--- src/rtl/pulse_stretcher_if.sv ---
// rtl/pulse_stretcher_if.sv - event input and stretched-level output bundle for pulse_stretcher
interface pulse_stretcher_if #(
  parameter int PEND_W = 3
);
  logic              din;
  logic              dout;
  logic              busy;
  logic [PEND_W-1:0] pending;
  logic              overflow;

  // Event source side: drives din, observes the stretched output and status
  modport master (
    output din,
    input  dout,
    input  busy,
    input  pending,
    input  overflow
  );

  // Stretcher side
  modport slave (
    input  din,
    output dout,
    output busy,
    output pending,
    output overflow
  );
endinterface

--- src/rtl/pulse_stretcher.sv ---
// rtl/pulse_stretcher.sv - stretches single-cycle events into fixed-length level pulses with a pending queue
module pulse_stretcher #(
  parameter int HIGH_CYCLES = 4,
  parameter int LOW_CYCLES  = 2,
  parameter int PEND_W      = 3
) (
  input logic           clk,
  input logic           reset,
  pulse_stretcher_if.slave bus
);

  localparam int CNT_MAX = (HIGH_CYCLES > LOW_CYCLES) ? HIGH_CYCLES : LOW_CYCLES;
  localparam int CNT_W   = ($clog2(CNT_MAX) < 1) ? 1 : $clog2(CNT_MAX);

  localparam logic [CNT_W-1:0]  HIGH_LOAD = CNT_W'(HIGH_CYCLES - 1);
  localparam logic [CNT_W-1:0]  LOW_LOAD  = CNT_W'(LOW_CYCLES - 1);
  localparam logic [CNT_W-1:0]  CNT_ZERO  = '0;
  localparam logic [CNT_W-1:0]  CNT_ONE   = CNT_W'(1);
  localparam logic [PEND_W-1:0] PEND_MAX  = {PEND_W{1'b1}};
  localparam logic [PEND_W-1:0] PEND_ONE  = PEND_W'(1);

  typedef enum logic [1:0] {
    IDLE = 2'd0,
    HIGH = 2'd1,
    GAP  = 2'd2
  } state_t;

  state_t             state_q, state_d;
  logic [CNT_W-1:0]   cnt_q, cnt_d;
  logic [PEND_W-1:0]  pend_q, pend_d;
  logic               ovf_q, ovf_d;
  logic               dout_q, busy_q;
  logic               queue_in;

  // Next-state, counter and pending-queue decisions
  always_comb begin
    state_d  = state_q;
    cnt_d    = cnt_q;
    pend_d   = pend_q;
    ovf_d    = 1'b0;
    queue_in = 1'b0;

    case (state_q)
      IDLE: begin
        if (bus.din) begin
          state_d = HIGH;
          cnt_d   = HIGH_LOAD;
        end
      end

      HIGH: begin
        queue_in = bus.din;
        if (cnt_q == CNT_ZERO) begin
          state_d = GAP;
          cnt_d   = LOW_LOAD;
        end else begin
          cnt_d = cnt_q - CNT_ONE;
        end
      end

      GAP: begin
        if (cnt_q == CNT_ZERO) begin
          if (pend_q != '0) begin
            // Replay the oldest queued event; a simultaneous new event
            // takes its slot so the count is unchanged and nothing drops.
            state_d = HIGH;
            cnt_d   = HIGH_LOAD;
            if (!bus.din) begin
              pend_d = pend_q - PEND_ONE;
            end
          end else if (bus.din) begin
            state_d = HIGH;
            cnt_d   = HIGH_LOAD;
          end else begin
            state_d = IDLE;
            cnt_d   = CNT_ZERO;
          end
        end else begin
          queue_in = bus.din;
          cnt_d    = cnt_q - CNT_ONE;
        end
      end

      default: begin
        state_d = IDLE;
        cnt_d   = CNT_ZERO;
      end
    endcase

    // Events arriving mid-pulse are queued until the counter saturates
    if (queue_in) begin
      if (pend_q != PEND_MAX) begin
        pend_d = pend_q + PEND_ONE;
      end else begin
        ovf_d = 1'b1;
      end
    end
  end

  // State register with registered copies of every output
  always_ff @(posedge clk) begin
    if (reset) begin
      state_q <= IDLE;
      cnt_q   <= CNT_ZERO;
      pend_q  <= '0;
      ovf_q   <= 1'b0;
      dout_q  <= 1'b0;
      busy_q  <= 1'b0;
    end else begin
      state_q <= state_d;
      cnt_q   <= cnt_d;
      pend_q  <= pend_d;
      ovf_q   <= ovf_d;
      dout_q  <= (state_d == HIGH);
      busy_q  <= (state_d != IDLE);
    end
  end

  assign bus.dout     = dout_q;
  assign bus.busy     = busy_q;
  assign bus.pending  = pend_q;
  assign bus.overflow = ovf_q;

endmodule

--- src/flat_wrapper.sv ---
// flat-port wrapper written by rule: the top's interface ports become plain ports
module pulse_stretcher_flat 
#(
  parameter int HIGH_CYCLES = 4,
  parameter int LOW_CYCLES  = 2,
  parameter int PEND_W      = 3
)
  (clk, reset, bus_din, bus_dout, bus_busy, bus_pending, bus_overflow);
  pulse_stretcher_if #(.PEND_W(PEND_W)) bus_i ();
  input logic clk;
  input logic reset;
  input wire logic [$bits(bus_i.din)-1:0] bus_din;
  output wire logic [$bits(bus_i.dout)-1:0] bus_dout;
  output wire logic [$bits(bus_i.busy)-1:0] bus_busy;
  output wire logic [$bits(bus_i.pending)-1:0] bus_pending;
  output wire logic [$bits(bus_i.overflow)-1:0] bus_overflow;
  assign bus_i.din = bus_din;
  assign bus_dout = bus_i.dout;
  assign bus_busy = bus_i.busy;
  assign bus_pending = bus_i.pending;
  assign bus_overflow = bus_i.overflow;
  pulse_stretcher #(.HIGH_CYCLES(HIGH_CYCLES), .LOW_CYCLES(LOW_CYCLES), .PEND_W(PEND_W)) u_core (.clk(clk), .reset(reset), .bus(bus_i));
endmodule
--- config.mk ---
export PLATFORM = asap7
export DESIGN_NAME = pulse_stretcher_flat
export DESIGN_NICKNAME = d
export VERILOG_FILES = /design/src/rtl/pulse_stretcher_if.sv /design/src/rtl/pulse_stretcher.sv /design/src/flat_wrapper.sv
export SDC_FILE = /design/constraint.sdc
export NUM_CORES = 1
export LEC_CHECK = 0
export BUFFER_PORTS_ARGS = -buffer_cell BUFx2_ASAP7_75t_R
export CAP_MARGIN = 0
export CORE_MARGIN = 1.2
export CORE_UTILIZATION = 47
export CORNER = BC
export DETAILED_ROUTE_END_ITERATION = 16
export MAX_ROUTING_LAYER = M5
export PLACE_DENSITY = 0.69
export SYNTH_ARGS = -nofsm -noshare
export SYNTH_HDL_FRONTEND = slang
export SYNTH_SLANG_ARGS = --single-unit
--- constraint.sdc ---
# times in ps, capacitances in fF
create_clock -name clk -period 190 [get_ports clk]
set_clock_uncertainty 10 [all_clocks]
set_input_delay 28.5 -clock clk [delete_from_list [all_inputs] [get_ports clk]]
set_output_delay 28.5 -clock clk [all_outputs]
set_load 1 [all_outputs]
==> summary.md <==
| Metric | Value |
|---|---|
| Multi-input combinational cell area | 4.58 sq um |
| Area of the mapped netlist | 8.05 sq um |
| Worst path bufs/invs | 2 |
| Final setup violation count | 0 |
| Clock Sinks | 9 |
| Hpwl dp | 111 um |
| Initial core utilization | 52.6% |
| CTS tree | done |
| Leak Pwr | 6.59 nW |
| Yosys reg bits | 9 |
| CP Depth | 5 |
| Antenna Nets Post-Route | 0 |
| Fin. max-slew vios | 0 |
| Critical Path RT | 202 ps |
| # diodes | 0 |
| Nets | 87 |
| Root buffer cell | BUFx2 |
| Commonest non-fill, non-tap cell in the layout | BUFx2 |
| Placed Cells | 107 |
| Synth cell types | 28 |
| Routed vias | 644 |
| Die Y | 6.54 um |
| H-tree depth | 1 |
| Outcome | completed |
| Row cnt | 14 |
| Top post-synthesis cells by area | DFFHQNx1 33%, AOI21x1 5.8%, AND2x2 5.4% |
| Critical path class | flop to flop |
| Largest net degree at the start of global routing | 11 |
| Max stage delay on crit path | 47 ps |
| Reg2Reg Capture Point | u_core.bus.overflow$_SDFF_PP0_ |
| Hold slack | 1.35 ps |
| # port buffers | 8 |
| Cell Chain, Critical Path | INVx4 > OR3x2 > AO21x1 > OR5x1 > INVx1 |
| Most used routing layer | M2 |
| Die Area | 42.7 sq um |
| Post-cts hold buffer count | 0 |
| Fmax | 6.02 GHz |
| DR vias/cell | 5.80 |
| Final Hold Vio Count | 0 |
| Sink of the worst hold path | u_core.bus.pending[1]$_SDFF_PP0_ |
| RePlAce Congestion | 0.487 |
| Post-synth top area cell | DFFHQNx1 |
| Crit path time final | 166 ps |
| Die Wd | 6.54 um |
| Worst-path maximum fanout | 8 |
| Share of the synthesized area in the top cell type | 32.6% |
| Layout cell share with drive strength beyond 1 | 41.0% |
| Register area share after synthesis | 32.6% |
| Drt wl/cell | 1.28 um |
| Cts repair resizes | 0 |
| Power density cells | 24,300 nW/um^2 |
| Crit. End Element | flop |
| Final core utilization | 66.7% |
| CTS clk-pin slew, worst paths | 15 ps |
| Area growth syn-to-layout | 26.8% |
| Routed Wire Length | 142 um |
| Filler Cells Inserted | 80 |
| Gr ovfl total | 0 |
| Maximum vdd drop | 6250 uV |
| Min-delay src | reset |
| 1st-iter DRT viols | 15 |
| Layout Cells excl Fill | 111 |
| M4 usage in global routing | 1.80% |
| Max Root-Sink Buffers | 2 |
| Max_slew headroom | 86.7% |
| Worst setup SP type | flop |
| Most frequent cells in the layout | 11 x BUFx2, 9 x INVx1, 9 x DFFHQNx1 |
| FF-to-FF Start | u_core.bus.dout$_SDFF_PP0_ |
| Post-CTS Setup Bufs | 0 |
| Global Route Usage Sum | 5.90% |
| Synth warn | 1 |
| Worst slack, placed | 20.5 ps |
| GR Layer Usage M2 | 11.0% |
| R2r worst-path depth | 5 |
| Crit path DAT | 178 ps |
| Setup ws final | 23.8 ps |
| Number of CTS-inserted buffers | 3 |
| Final setup TNS | 0 ps |
| Number of global-route vias before repair | 574 |
| DRT Pass-1 Iters | 2 |
| Hold Path Class | input port to flop |
| Latest clock arrival within the worst-skew pair | 29 ps |
| Seq. cell area | 2.62 sq um |
| Syn avg cell area | 0.120 sq um |
| IO Pins | 9 |
| Worst slew pin tran | 42.6 ps |
| M3 usage | 7.70% |
| Top delay family on crit path | simple AND/OR/NAND/NOR gates |
| RSZ-0062 raised after global routing | false |
| Flop2flop setup slack | 24 ps |
| Worst path slowest cell | DFFHQNx1 |
| Syn nets | 70 |
| First-pass GRT wire length | 242 um |
| WHS Path Cells | 2 |
| Crit share post-route | 87.5% |
| Area of the core | 15.3 sq um |
| Max_cap viols | 0 |
| Post-route DRC violation count | 0 |
| Cells after synthesis | 67 |
worst max-delay path by stage:
stage / to / start / slack [ps]
after floorplan: u_core.bus.overflow$_SDFF_PP0_ / u_core.cnt_q[0]$_SDFFE_PP0P_ / 13
after global placement: u_core.bus.overflow$_SDFF_PP0_ / u_core.state_q[1]$_SDFF_PP0_ / 21
after detailed placement: u_core.bus.overflow$_SDFF_PP0_ / u_core.bus.dout$_SDFF_PP0_ / 20
after CTS: u_core.bus.overflow$_SDFF_PP0_ / u_core.bus.dout$_SDFF_PP0_ / 23
after global routing: u_core.bus.overflow$_SDFF_PP0_ / u_core.bus.dout$_SDFF_PP0_ / 20
final: u_core.bus.overflow$_SDFF_PP0_ / u_core.bus.dout$_SDFF_PP0_ / 24
cells by family after synthesis:
family | after synthesis | synth area share, %
flip-flops | 9 | 32.6
buffers and inverters | 14 | 10.5
AND/OR/NAND/NOR | 26 | 31.0
AO/OA/AOI/OAI | 18 | 25.9
synthesized netlist by cell type:
cell type	number
OR3x2	1
BUFx6f	1
OR3x1	2
OR4x1	1
AND4x2	1
AO221x1	3
AND2x2	5
AND3x1	2
NAND2x1	4
OR2x4	1
OR2x2	1
AOI21x1	4
OA21x2	1
AO21x1	5
AO32x1	1
OR5x1	1
BUFx3	1
OA211x2	2
INVx2	1
BUFx2	1
AOI211x1	1
INVx4	1
INVx1	9
AND2x4	1
AND4x1	3
DFFHQNx1	9
OAI21x1	1
NOR2x1	3
per-layer routing:
| layer | part of all wire (%) | routed length (um) | vias to the layer above |
|---|---|---|---|
| M5 | 2.8 | 4 | 0 |
| M4 | 9.2 | 13 | 9 |
| M2 | 41 | 58 | 327 |
| M7 | 0 | 0 | - |
| M3 | 46 | 65 | 43 |
| M1 | - | - | 265 |
| M6 | 0 | 0 | 0 |
where the power goes:
part	internal, mW	total (mW)	switching [mW]	leakage [nW]
combinational	0.0387	0.0737	0.0350	4.77
clock	0.0564	0.0847	0.0283	0.359
sequential	0.0831	0.0891	0.00602	1.45
worst reg2reg max path, stage by stage, from the launching register on:
cell      delay (ps)
DFFHQNx1          47
INVx4             11
OR3x2             33
AO21x1            19
OR5x1             32
INVx1              7
area by class of cell:
class / count / area share (%)
Inverter: 11 / 5.29
Multi-Input combinational cell: 44 / 44.9
Sequential cell: 9 / 25.7
Timing Repair Buffer: 15 / 11.7
Clock buffer: 4 / 4.43
Tap cell: 28 / 8.00
registers in the layout (all words and copies together), names as in the netlist:
| register | cells |
|---|---|
| u_core.bus.pending | 3 |
| u_core.bus.busy | 1 |
| u_core.state_q | 1 |
| u_core.cnt_q | 2 |
| u_core.bus.dout | 1 |
| u_core.bus.overflow | 1 |
per-stage QoR:
step | area [sq um] | power [mW]
after floorplan | 8.05 | 0.149
after global placement | 9.75 | 0.165
after detailed placement | 9.75 | 0.165
after CTS | 10.2 | 0.248
after global routing | 10.2 | 0.254
final | 10.2 | 0.248
Power figures use the tool's default switching activity.
